$ cat src/rtl/icache_fill_ctl.sv
// Miss/fill sequencer for the direct-mapped instruction cache.
// Bursts a line in from the bus, commits tag/valid, and runs whole-cache flush.
module icache_fill_ctl #(
    parameter int LINE_WORDS = 16,
    parameter int IDX_BITS   = 4,
    parameter int TAG_BITS   = 22,
    localparam int WORD_BITS = $clog2(LINE_WORDS)
) (
    input  logic                 clk,
    input  logic                 rst,
    input  logic                 miss,
    input  logic [31:0]          miss_addr,
    input  logic                 flush,
    output logic                 bus_req,
    output logic [31:0]          bus_addr,
    input  logic                 bus_ack,
    input  logic                 bus_rvalid,
    input  logic [31:0]          bus_rdata,
    output logic                 data_we,
    output logic [IDX_BITS-1:0]  fill_idx,
    output logic [WORD_BITS-1:0] fill_word,
    output logic [31:0]          fill_data,
    output logic                 tag_we,
    output logic [TAG_BITS-1:0]  tag_out,
    output logic                 valid_we,
    output logic                 valid_val,
    output logic                 busy,
    output logic                 fill_done
);

    localparam int OFF_BITS = WORD_BITS + 2;

    typedef enum logic [2:0] {
        IDLE,
        REQ,
        FILL,
        COMMIT,
        FLUSH
    } state_t;

    state_t                state, state_nx;
    logic [TAG_BITS-1:0]   tag_q;
    logic [IDX_BITS-1:0]   idx_q;
    logic [WORD_BITS-1:0]  cnt;
    logic [IDX_BITS-1:0]   fidx;
    logic                  flush_pend;

    logic [TAG_BITS-1:0]   miss_tag;
    logic [IDX_BITS-1:0]   miss_idx;
    logic                  flush_go;
    logic                  unused_off;

    assign miss_tag   = miss_addr[31 -: TAG_BITS];
    assign miss_idx   = miss_addr[OFF_BITS +: IDX_BITS];
    assign unused_off = ^miss_addr[OFF_BITS-1:0];
    assign flush_go   = flush || flush_pend;

    always_ff @(posedge clk) begin
        if (rst) begin
            state      <= IDLE;
            tag_q      <= '0;
            idx_q      <= '0;
            cnt        <= '0;
            fidx       <= '0;
            flush_pend <= 1'b0;
        end else begin
            state <= state_nx;
            if (state == IDLE && !flush_go && miss) begin
                tag_q <= miss_tag;
                idx_q <= miss_idx;
            end
            // IDLE either consumes the pending flush or has none to keep
            if (state == IDLE)
                flush_pend <= 1'b0;
            else if (state != FLUSH && flush)
                flush_pend <= 1'b1;
            if (state == REQ)
                cnt <= '0;
            else if (state == FILL && bus_rvalid)
                cnt <= cnt + 1'b1;
            if (state == FLUSH)
                fidx <= fidx + 1'b1;
            else
                fidx <= '0;
        end
    end

    always_comb begin
        state_nx  = state;
        bus_req   = 1'b0;
        bus_addr  = '0;
        data_we   = 1'b0;
        fill_idx  = '0;
        fill_word = '0;
        fill_data = '0;
        tag_we    = 1'b0;
        tag_out   = '0;
        valid_we  = 1'b0;
        valid_val = 1'b0;
        fill_done = 1'b0;
        busy      = 1'b0;
        if (rst) begin
            state_nx = IDLE;
        end else begin
            busy = (state != IDLE);
            unique case (state)
                IDLE: begin
                    if (flush_go) begin
                        state_nx = FLUSH;
                    end else if (miss) begin
                        valid_we = 1'b1;
                        fill_idx = miss_idx;
                        state_nx = REQ;
                    end
                end
                REQ: begin
                    bus_req  = 1'b1;
                    bus_addr = {tag_q, idx_q, {OFF_BITS{1'b0}}};
                    if (bus_ack)
                        state_nx = FILL;
                end
                FILL: begin
                    fill_idx = idx_q;
                    if (bus_rvalid) begin
                        data_we   = 1'b1;
                        fill_word = cnt;
                        fill_data = bus_rdata;
                        if (&cnt)
                            state_nx = COMMIT;
                    end
                end
                COMMIT: begin
                    fill_idx  = idx_q;
                    tag_we    = 1'b1;
                    tag_out   = tag_q;
                    valid_we  = 1'b1;
                    valid_val = 1'b1;
                    fill_done = 1'b1;
                    state_nx  = IDLE;
                end
                FLUSH: begin
                    fill_idx = fidx;
                    valid_we = 1'b1;
                    if (&fidx)
                        state_nx = IDLE;
                end
                default: state_nx = IDLE;
            endcase
        end
    end

endmodule

$ cat config.mk
export PLATFORM = ihp-sg13g2
export DESIGN_NAME = icache_fill_ctl
export DESIGN_NICKNAME = d
export VERILOG_FILES = /design/src/rtl/icache_fill_ctl.sv
export SDC_FILE = /design/constraint.sdc
export NUM_CORES = 1
export LEC_CHECK = 0
export BUFFER_PORTS_ARGS = -buffer_cell sg13g2_buf_4
export CAP_MARGIN = 25
export CORE_MARGIN = 20
export CORE_UTILIZATION = 48
export CTS_CLUSTER_SIZE = 4
export DETAILED_ROUTE_END_ITERATION = 6
export PLACE_DENSITY = 0.87
export SETUP_SLACK_MARGIN = 0.3
export SLEW_MARGIN = 10
export SYNTH_ARGS = -nofsm -noshare
export SYNTH_HDL_FRONTEND = slang
export SYNTH_SLANG_ARGS = --single-unit
$ cat constraint.sdc
create_clock -name clk -period 2.5 [get_ports clk]
set_input_delay 0.125 -clock clk [delete_from_list [all_inputs] [get_ports clk]]
set_output_delay 0.125 -clock clk [all_outputs]
set_load 0.005 [all_outputs]
# Word level (Yosys, flattened, before mapping)
# Cells that the tools add are included.
# word_totals
ff_bits	38
in_bits	70
output_inout_bits	101
# op_classes
add_sub_neg	2
n_eq_ne	10
muxes	33
bitwise	1
n_reduce_logical	16
# op_table
cell	count
$mux W32	5
$mux W22	2
$mux W4	6
$mux W3	6
$pmux W3 S4	1
$pmux W4 S3	1
$mux W1	11
$reduce_or A2 Y1	5
$add A4 B1 Y4 const B	2
$reduce_and A4 Y1	2
$eq A3 B2 Y1 const B	2
$ne A3 B3 Y1 const B	2
$reduce_and A5 Y1	1
$logic_and A1 B1 Y1	4
$ne A2 B1 Y1 const B	2
$ne A2 B2 Y1 const B	2
$eq A3 B1 Y1 const B	1
$eq A3 B3 Y1 const B	1
$logic_not A3 Y1	1
$reduce_bool A3 Y1	1
$pmux W1 S2	1
$logic_not A1 Y1	1
$logic_or A1 B1 Y1	1
$not A1 Y1	1

# Logic depth before layout (Yosys ltp)
# Gate-level depths: netlist (run 1).
# logic_depth
depth_word	4
depth_mapped	6
ltp_nobuf	4

# Worst setup path before layout (run 1)
# No wires, ideal clock.
# synth_timing
path_type	register to output
start	register state[2]
end	output fill_data[10]
t_arrival_ns	0.875
setup_slack_ns	1.500
stages_incl_launch_ff	5
cell_sequence	dfrbpq_1 nand3b_1 nor3_2 buf_8 and2_1
# synth_between
elab_chain_len	3
# synth_lines
element	line	source
from (decl)	41	state_t state, state_nx;
from (signal assigned)	67	state <= state_nx;
$eq A3 B2 Y1	106	unique case (state)
$mux W32	106	
$mux W32	102	if (rst) begin
to (decl)	22	output logic [31:0] fill_data,
# No other way between the ends.

# Worst setup path after layout (run 1)
# layout_timing
start	register state[2]
end	output tag_out[19]
# layout_between
elab_chain_len	3
# layout_lines
element	line	source
$eq A3 B2 Y1	106	
$mux W22	106	
$mux W22	102	
to (decl)	24	output logic [TAG_BITS-1:0] tag_out,
# No other way between the ends.

==> results.txt, run 1 <==
- Final GP Congestion: 0.574
- Hold repair after CTS inserted 0 buffers.
- Die X: 134 um
- Achievable clock frequency: 0.570 GHz
* First-pass GRT wire length: between 15,000 and 20,000 um
* Post-synth design cell area: roughly 4300 um2
* Post-CTS setup buffers: 0
- During tapcell insertion the tool placed 0 well taps.
- Register bit count reported by yosys: 38
* Number of global-route vias before repair: approximately 2,700
- Along the worst path, the maximum fanout reaches 8.
- Setup slack on the worst reg-to-reg path comes out at 0.88 ns.
- Between clock sinks in the finished design, the worst skew comes to 0.00385 ns.
- The commonest cells after synthesis are sg13g2_and2_1, sg13g2_nand2_1, sg13g2_dfrbpq_1.
- Post-Synthesis Cells: 303
- Measured against its own limit, the worst slew margin works out to 81.8%.
* Total leakage power: 164 nW
- Number of design rule violations left after detail routing: 0
- Syn Area/Cell: 14.1 um2
- For the worst setup path, the data arrival time is 1.63 ns.
- At the pin with the least slew margin, the transition time is 0.456 ns.
* Ports placed on the boundary: 171
* Maxcap violations: 0
* Clock-pin slew on the worst setup and hold paths: 0.04 ns
- Drt first pass iters: 4
- Ratio of cells with drive above 1 in the final layout: 33.3%
- Total wire length after detailed routing: 13,200 um
* Row count: 24
* Largest area contributor in the netlist: sg13g2_dfrbpq_1
- Vias per cell: 5.11
* Final antenna diode count: 0
* Setup repair after global routing missed its margin: false
- CTS tree: done
- Count of distinct cell types in the synthesized netlist: 27
- Overall routing resource usage: 10.1%
- Adding up every negative setup slack in the final design gives 0 ns.
* Final clock period utilization by the worst path: 70.1%
- Class of the tightest hold or removal check: in2reg
- Subtracting the final worst setup slack from the clock period gives 1.75 ns.
- The number of antenna violations at the first check in global routing is 0.
- Worst skew pair latency: 0.22 ns
- The critical path is of the reg2out type.
* Hold violation count in the final report: 0
- From synthesis to final layout, the design area changed by 62.0%.
* Most frequently used flop master after synthesis: sg13g2_dfrbpq_1
- In this run the deepest clock path goes through 2 buffers.
* WP data required: 2.38 ns
* Most common cell in the netlist: sg13g2_and2_1
- Sinks on Clock Net: 38
- Max-fanout violation count: 0
- In this run, post-CTS repair resized a total of 0 instances.
- Kind of launch point of the worst setup path: flip-flop
- In this run, CTS created clock tree buffers numbering 9.
- Die area: 18,000 um2
- The initial utilization of the core area, before any placement, comes to 50.0%.
- The run finished with clean final reports.
- In this run the power density over the cells is 192 nW/um2.
- The worst setup path is captured at a primary output.
- Fillers: 361
- IR analysis of the VDD net gives a maximum drop of 0.00324 V.
- In this run the clock root is driven by a sg13g2_buf_4.
- Average routed wire per standard cell: 25.6 um
- Number of vias in the routed layout: 2,626
* Top cell type's share of synthesized area: 43.7%
- Top cells by area, synth: sg13g2_dfrbpq_1, sg13g2_and2_1, sg13g2_nand2_1
- Of the synthesized area, sequential elements account for 43.7%.
- H-Tree Depth: 3
- Congestion Overflow GR: 0
* Layout net count: 584
- Post-detail-place hpwl: 11,500 um
- Count of warnings emitted by yosys: 1
- Max-slew violation total from the final report: 0
- Number of nets with antenna violations after routing: 0
- The first routing iteration left 120 violations.
- Power, Total: 1.33 mW
- Entering global routing, the biggest net connects 9 pins.
- The floorplan step set the die height to 134 um.
- Placeable core area: approximately 8500 um2
- Setup-failing EPs final: 0
* Number of port buffers: 158
## layer usage
| layer | global-route usage [%] | wire [um] | part of all wire (%) |
|---|---|---|---|
| Metal5 | 0 | 3 | 0.023 |
| Metal3 | 15.2 | 5960 | 45 |
| Metal4 | 0.186 | 323 | 2.5 |
| Metal2 | 26.3 | 6890 | 52 |
## power breakdown
part,internal (mW),switching [mW]
logic,0.0893,0.0841
registers,0.862,0.0174
clock network,0.134,0.138
## state kept, by name (all words and copies together) (netlist names)
signal      cells
state           3
fidx            4
idx_q           4
tag_q          22
cnt             4
flush_pend      1
## per-stage QoR
step / utilization [%] / hold slack (ns) / instance area, um2 / worst slack, ns / std cells
after detailed placement: 79.3 / 0.298 / 6770 / 0.923 / 503
final: 80.9 / 0.0721 / 6910 / 0.747 / 514
after CTS: 80.9 / 0.0566 / 6910 / 0.695 / 514
after floorplan: - / 0.231 / 4570 / 1.50 / 345
after global placement: 79.3 / 0.294 / 6770 / 0.972 / 503
after global routing: 80.9 / 0.0377 / 6910 / 0.517 / 514
## kinds of logic after synthesis
| kind of cell | synth area share, % |
|---|---|
| compound gates | 10.4 |
| xor+xnor | 2.04 |
| simple gates | 35.7 |
| other cells | 0.340 |
| buf+inv | 7.87 |
| flops | 43.7 |
## layout by cell type, fill, tap and decap left out, types with 5 or more instances in the layout
cell             instances
sg13g2_a22oi_1           5
sg13g2_inv_1             7
sg13g2_a21oi_1          35
sg13g2_tiehi            38
sg13g2_nor3_1           12
sg13g2_nor2_1            6
sg13g2_tielo             6
sg13g2_and2_1           84
sg13g2_o21ai_1           5
sg13g2_nand2_1          56
sg13g2_buf_4           167
sg13g2_buf_1            28
sg13g2_dfrbpq_1         38
## critical path, stage by stage (launching register included)
cell             delay, ns
sg13g2_dfrbpq_1       0.22
sg13g2_buf_1          0.16
sg13g2_nor3_1         0.41
sg13g2_buf_1          0.25
sg13g2_buf_1          0.16
sg13g2_and2_1         0.12
sg13g2_buf_4          0.09
## final timing paths
| path | depth (start not counted) | from | endpoint |
|---|---|---|---|
| min | 3 | miss_addr[27] | tag_q[17]$_SDFFE_PP0P_ |
| min reg2reg | 2 | tag_q[17]$_SDFFE_PP0P_ | tag_q[17]$_SDFFE_PP0P_ |
| max | 6 | state[2]$_SDFFE_PP0P_ | tag_out[19] |
| max reg2reg | 7 | state[1]$_SDFFE_PP0P_ | tag_q[4]$_SDFFE_PP0P_ |
## cell type report
cell class | count | area, um2 | area share (%)
clock buffer | 9 | 131 | 1.89
clock inverter | 2 | 10.9 | 0.158
inverter | 5 | 27.2 | 0.394
multi-input combinational | 229 | 2050 | 29.7
sequential | 38 | 1860 | 27.0
tie | 44 | 319 | 4.62
timing repair buffer | 187 | 2510 | 36.3
No activity file was read; power rests on OpenSTA's default activity.
==> inputs of run 2 (changes only) <==
- ABC_AREA: not set -> 1
- CORE_UTILIZATION: 48 -> 45
- PLACE_DENSITY: 0.87 -> 0.82
- clock period: 2.5 -> 1.7 ns (I/O delays scaled with it)
==> results.txt, run 2 <==
* Reg2Reg Capture Point: tag_q[3]$_SDFFE_PP0P_
- DP Worst Slack: ~0.34 ns
- The library cell used most frequently in the layout, excluding fill and tap cells, is sg13g2_buf_4.
- Largest register FFs: 22
- Largest net degree at the start of global routing: 9
* Layout net count: 614
- Setup repair after global routing missed its margin: true
- Post-synth design cell area: 4340 um2
- Largest area contributor in the netlist: sg13g2_dfrbpq_1
- Sorting the synthesized cells by area gives the leading types as sg13g2_dfrbpq_1, sg13g2_nor2_1, sg13g2_nor2b_2.
- Clock-pin slew was measured on the worst setup and hold paths at approximately 0.050 ns.
* Post-route core utilization: 76.9%
- The congestion estimate from routability-driven global placement came to around 0.6.
* Slack of the worst reg-to-reg path: roughly 0.4 ns
- The design received a total of 0 well taps at floorplan.
- Kind of critical path: reg2out
- Total wire length after detailed routing: 12,600 um
* Count of warnings emitted by yosys: 1
- Final setup TNS: 0 ns
- Row count: 25
- The detailed router finished its first iteration with 131 violations.
- The clock passes through at most 2 buffers.
- Register bit count reported by yosys: 38
- The worst path needs 1.31 ns of the cycle, external delays included.
- Sorting the synthesized cells by how often they occur yields sg13g2_nor2_1, sg13g2_inv_1, sg13g2_dfrbpq_1.
* Syn Area/Cell: 13.5 um2
* Ratio of cells with drive above 1 in the final layout: about two fifths
- Vias per cell: 4.72
- Dividing the detail-routed wire length by the instance count gives 23.2 um.
- The die is 138 um tall.
* Drt first pass iters: 4
- Overall routing resource usage: 8.95%
* Arrival @ worst endpoint: 1.23 ns
- Worst supply voltage drop on vdd: approximately 0.0034 V
* Maxcap violations: 0
- The most used flip-flop cell after synthesis is sg13g2_dfrbpq_1.
- Most common cell in the netlist: sg13g2_nor2_1
* Crit Reg-Reg Startpoint: state[1]$_SDFFE_PP0P_
- Counting instances, the worst hold path has a depth of 3.
* Setup-failing EPs final: 0
- In this run the most critical hold path is launched from miss_addr[9].
- Final clock period utilization by the worst path: about 77%
* Sinks on Clock Net: 38
- Clock Skews: 0.00948 ns
* Slew of the pin with the lowest slew margin: 0.184 ns
* WP data required: 1.62 ns
* Register with the most flip-flops: tag_q
- Final antenna diode count: 0
- Input and output buffers added on the ports amount to 158.
- Critical path endpoint category: primary output
* Initial antenna violation count: 0
- CTS tree: done
- For this run the aggregate overflow at the end of global routing stands at 0.
- Hold violation count in the final report: 0
- In the post-route analysis, the smallest setup slack over all paths is 0.390 ns.
- The region available for standard cell placement spans 9250 um2.
- The first global-routing pass estimated 18,800 um of wire.
- In the layout the commonest cells are sg13g2_buf_4, sg13g2_nor2_1, sg13g2_inv_1.
- Sequential area share after synthesis: about 43%
- Result of the run: finished, final reports clean
- Number of nets with antenna violations after routing: 0
* Max-slew violation total from the final report: 0
- Of all nets on the critical path, the largest fanout is 7.
- Clock buffers created by TritonCTS: 9
- Timing would allow up to 0.763 GHz.
- The final route contains around 2,600 vias.
- The cell sitting at the root of the clock tree is a sg13g2_buf_4.
- The netlist uses 24 different library cells.
- The worst setup path is launched from a flip-flop.
- H-Tree Depth: 3
- Counting cells, the worst reg-to-reg path comes to 9.
* Class of the tightest hold or removal check: in2reg
- Area growth from synthesis to final layout: 63.8%
- Number of global-route vias before repair: between 2,000 and 3,000
* Die area: 19,100 um2
- Total leakage power: 198 nW
* Power density over the cells: 389 nW/um2
- In this run the count of I/O pins placed on the die edge is 171.
* Number of design rule violations left after detail routing: 0
* Initial Util: about 47%
* Post-Synthesis Cells: 322
- Max-fanout violation count: 0
* Sink of the worst hold path: idx_q[3]$_SDFFE_PP0P_
- The floorplan step set the die width to roughly 140 um.
* Worst skew pair latency: around 0.23 ns
- The worst pin sits at a relative slew slack of 92.7%.
- Post-detail-place hpwl: 10,800 um
* Top cell type's share of synthesized area: 42.9%
run 2: cell types whose count changed in the layout (fill, tap and decap cells not counted), sizes merged, moves of 18 or more:
cell	delta
nor2b	+40
nand2	-33
nor2	+63
inv	+41
and2	-83
o21ai	+18
run 2: logic make-up after synthesis:
logic type,count (synthesis),share of synthesized area [%]
AND/OR/NAND/NOR,149,30.5
buffers and inverters,71,13.2
AO/OA/AOI/OAI,62,13.1
flip-flops,38,42.9
other,2,0.334
run 2: worst max-delay path by stage:
stage | from | endpoint | slack (ns) | cells past startpoint
floorplan | state[1]$_SDFFE_PP0P_ | fill_word[1] | 0.78 | 9
global placement | state[1]$_SDFFE_PP0P_ | tag_out[19] | 0.39 | 8
detailed placement | state[1]$_SDFFE_PP0P_ | tag_out[17] | 0.34 | 8
CTS | state[0]$_SDFFE_PP0P_ | bus_addr[19] | 0.32 | 9
global route | state[0]$_SDFFE_PP0P_ | bus_addr[6] | 0.29 | 8
finish | state[1]$_SDFFE_PP0P_ | fill_data[21] | 0.39 | 11
run 2: metrics by stage:
step | cell area (um2) | std cells | hold WS [ns] | total power [mW]
after floorplan | 4650 | 364 | 0.202 | 2.01
after global placement | 6820 | 522 | 0.232 | 2.28
after detailed placement | 6820 | 522 | 0.235 | 2.31
after CTS | 7030 | 538 | 0.0402 | 2.74
after global routing | 7120 | 544 | 0.0303 | 2.92
final | 7120 | 544 | 0.0445 | 2.77
run 2: metal layers:
layer,GRT usage (%),wire length [um],up-vias
Metal1,-,-,1413
Metal2,24.9,7540,1120
Metal3,12.5,4990,32
Metal4,0,116,0
Metal5,0,0,-
run 2: timing repair:
action | in CTS | in global routing
endpoints found under the hold margin | 1 | 0
pin swaps | 3 | 4
resized for setup | 8 | 15
endpoints found under the setup margin | 65 | 70
setup buffers | 4 | 6
hold buffers | 1 | 0
run 2: final cells by class:
type                            count  area (um2)
Fill cell                         420        2140
Tie cell                           44         319
Clock buffer                        9         131
Multi-Input combinational cell    211        1910
Clock inverter                      2        10.9
Inverter                           46         274
Timing Repair Buffer              194        2600
Sequential cell                    38        1870
run 2: power breakdown:
| part | internal (mW) | switching (mW) |
|---|---|---|
| combinational | 0.422 | 0.475 |
| clock | 0.197 | 0.204 |
| sequential | 1.42 | 0.0486 |
| total | 2.04 | 0.728 |
run 2: critical path, cell delays in order, from the launching register on:
cell	delay (ns)
sg13g2_dfrbpq_2	0.21
sg13g2_inv_4	0.03
sg13g2_nor2_2	0.08
sg13g2_nand2_2	0.08
sg13g2_nor2b_2	0.07
sg13g2_inv_2	0.03
sg13g2_nor2_2	0.08
sg13g2_inv_4	0.06
sg13g2_buf_4	0.09
sg13g2_buf_4	0.10
sg13g2_nor2b_1	0.07
sg13g2_buf_4	0.10
==> inputs of run 3 (changes only) <==
- CORE_UTILIZATION: 45 -> 41
- PLACE_DENSITY: 0.82 -> 0.79
- clock period: 1.7 -> 1.15 ns (I/O delays scaled with it)
==> results.txt, run 3 (synthesized netlist as in run 2, its figures left out) <==
- Result of the run: complete, but fails checks
- Subtracting the final worst setup slack from the clock period gives 1.33 ns.
- Slew of the pin with the lowest slew margin: about 0.25 ns
- Worst supply voltage drop on vdd: 0.00751 V
* Relative slew slack: 89.9%
- Setup slack on the critical path of the routed design comes to -0.184 ns.
- The analysis attributes to cell leakage a power of 196 nW.
- Kind of launch point of the worst setup path: flip-flop
- Measured along the y axis, the die boundary spans between 100 and 150 um.
* Number of cells traversed by the worst register-to-register path: 11
- Vias per cell: 5.46
- For this configuration, the core starts out at a cell density of ~43%.
- Area growth from synthesis to final layout: 109%
- Number of nets with antenna violations after routing: 0
* Row count: 26
- Ports placed on the boundary: 171
- Setup violations remaining at the end of the flow were counted as 124.
* Arrival @ worst endpoint: 1.42 ns
- The count of final hold-check violations was 0.
- Maxcap violations: 0
- First-pass GRT wire length: 22,000 um
- Number of tap instances: 0
- Max-fanout violation count: 0
* Class of the tightest hold or removal check: in2reg
- The number of antenna violations at the first check in global routing came to 0.
- Along the worst hold path, the cell count comes to 3.
- For the final database, setup skew stands at 0.0188 ns.
- Post-route core utilization: 89.9%
- Ranked by flip-flop count, first place goes to tag_q.
- Peak fanout along the critical path: 8
* Layout net count: 667
- The startpoint identified for the worst register-to-register timing path is state[1]$_SDFFE_PP0P_.
- Derived from the worst setup path, the maximum achievable clock frequency is 0.750 GHz.
* Clock-pin slew on the worst setup and hold paths: 0.06 ns
- Congestion Overflow GR: 0
- Critical path endpoint category: flip-flop
* Launch instance of the worst min-delay path: miss_addr[7]
* Final GP Congestion: ~0.56
* Commonest non-fill, non-tap cell in the layout: sg13g2_buf_4
- The H-tree generated during clock tree synthesis spans 3 levels.
- Total wire length after detailed routing: 18,400 um
* CTS Root Buffer Type: sg13g2_buf_4
* Clock buffers created by TritonCTS: 9
* Most used cells in the layout excluding fill and tap cells: sg13g2_buf_4, sg13g2_buf_8, sg13g2_nor2_2
- Port buffering added 158 buffers.
- The core region is 10,100 um2.
- Largest register FFs: 22
* Number of design rule violations left after detail routing: 0
* Kind of critical path: reg2reg
- Before antenna repair, the detailed router went through 4 iterations.
- Die area: 20,400 um2
* Final antenna diode count: 0
- In this run the register-to-register setup slack is -0.18 ns.
* Number of vias in the routed layout: 3,288
- The design draws around 5.4 mW.
* Maximum count of clock buffers along a single path: 2
- Entering global routing, the biggest net connects 9 pins.
- After the first detailed-routing iteration, the DRC count stood at 265.
* WP data required: around 1.2 ns
- Post-detail-place hpwl: 11,200 um
- Reg2Reg Capture Point: tag_q[11]$_SDFFE_PP0P_
- CTS tree: done
- The die is 143 um wide.
- For hold timing, the worst endpoint is idx_q[1]$_SDFFE_PP0P_.
- The final reports fail on negative setup slack.
- Power density over the cells: approximately 600 nW/um2
* Average routed wire per standard cell: approximately 31 um
- Setup repair after global routing could not meet its margin everywhere.
- The final max-slew violation count was 0.
- Overall routing resource usage: 9.87%
* Ratio of cells with drive above 1 in the final layout: 58.5%
- The via count of the first global-routing pass is 2,884.
- Sinks on Clock Net: 38
* Final clock period utilization by the worst path: 116%
- At the later pin of the worst-skew pair, clock insertion delay measures 0.23 ns.
-- run 3: changes by cell type in the layout (fill, tap and decap cells not counted), moves of 14 or more --
cell,previous run,this run
sg13g2_a21oi_1,35,21
sg13g2_buf_4,171,127
sg13g2_nor2_2,7,55
sg13g2_nor2_1,62,14
sg13g2_a21oi_2,0,14
sg13g2_buf_1,26,49
sg13g2_buf_8,0,60
-- run 3: per-stage QoR --
stage	worst slack, ns	area, um2	hold WS (ns)	setup TNS (ns)	std cells
after detailed placement	0.0137	6910	0.222	0	529
after global routing	-0.261	9070	0.0153	-21.60	602
after global placement	0.0554	6910	0.219	0	529
after floorplan	0.273	4720	0.175	0	364
after CTS	-0.0660	8500	0.0197	-2.02	586
final	-0.184	9070	0.0280	-12.46	602
-- run 3: final cells by class --
type                       instances  area [um2]
tie                               44         319
inverter                          46         299
sequential                        38        1870
multi-input combinational        211        2260
fill                             282        1020
clock inverter                     2        10.9
timing repair buffer             247        4150
clock buffer                      14         167
-- run 3: report_power, final --
group          switching [mW]  internal [mW]
combinational            1.13           1.34
sequential             0.0841           2.10
clock                   0.361          0.342
-- run 3: worst max-delay path, stage by stage, from the launching register on --
cell	delay, ns
sg13g2_dfrbpq_2	0.21
sg13g2_buf_1	0.08
sg13g2_nor2_2	0.07
sg13g2_nand2_2	0.07
sg13g2_inv_2	0.04
sg13g2_nand3_1	0.13
sg13g2_buf_4	0.14
sg13g2_buf_8	0.08
sg13g2_buf_16	0.08
sg13g2_buf_8	0.08
sg13g2_o21ai_1	0.12
sg13g2_a21oi_1	0.08
-- run 3: how the worst max path moves through the flow --
stage	from	to	slack, ns	cells past startpoint
2_1_floorplan	state[1]$_SDFFE_PP0P_	fill_word[1]	0.27	9
6_report	state[1]$_SDFFE_PP0P_	tag_q[11]$_SDFFE_PP0P_	-0.18	11
3_5_place_dp	state[1]$_SDFFE_PP0P_	fill_data[26]	0.01	10
4_1_cts	state[1]$_SDFFE_PP0P_	fill_data[29]	-0.07	11
5_1_grt	state[1]$_SDFFE_PP0P_	tag_q[11]$_SDFFE_PP0P_	-0.26	11
3_3_place_gp	state[1]$_SDFFE_PP0P_	fill_data[21]	0.06	10
-- run 3: what timing repair did --
action                                  4_1_cts  5_1_grt
pin swaps                                    17       24
endpoints found under the hold margin         1        0
gates resized for setup                     183       50
setup buffers                                40       16
hold buffers                                  1        0
endpoints found under the setup margin      131      132
-- run 3: per-layer routing --
layer / wire length (um) / vias to the layer above / GRT usage, %
Metal1: - / 1541 / -
Metal3: 5980 / 172 / 11.5
Metal4: 1170 / 0 / 0
Metal2: 11300 / 1575 / 30.4
Metal5: 0 / - / 0
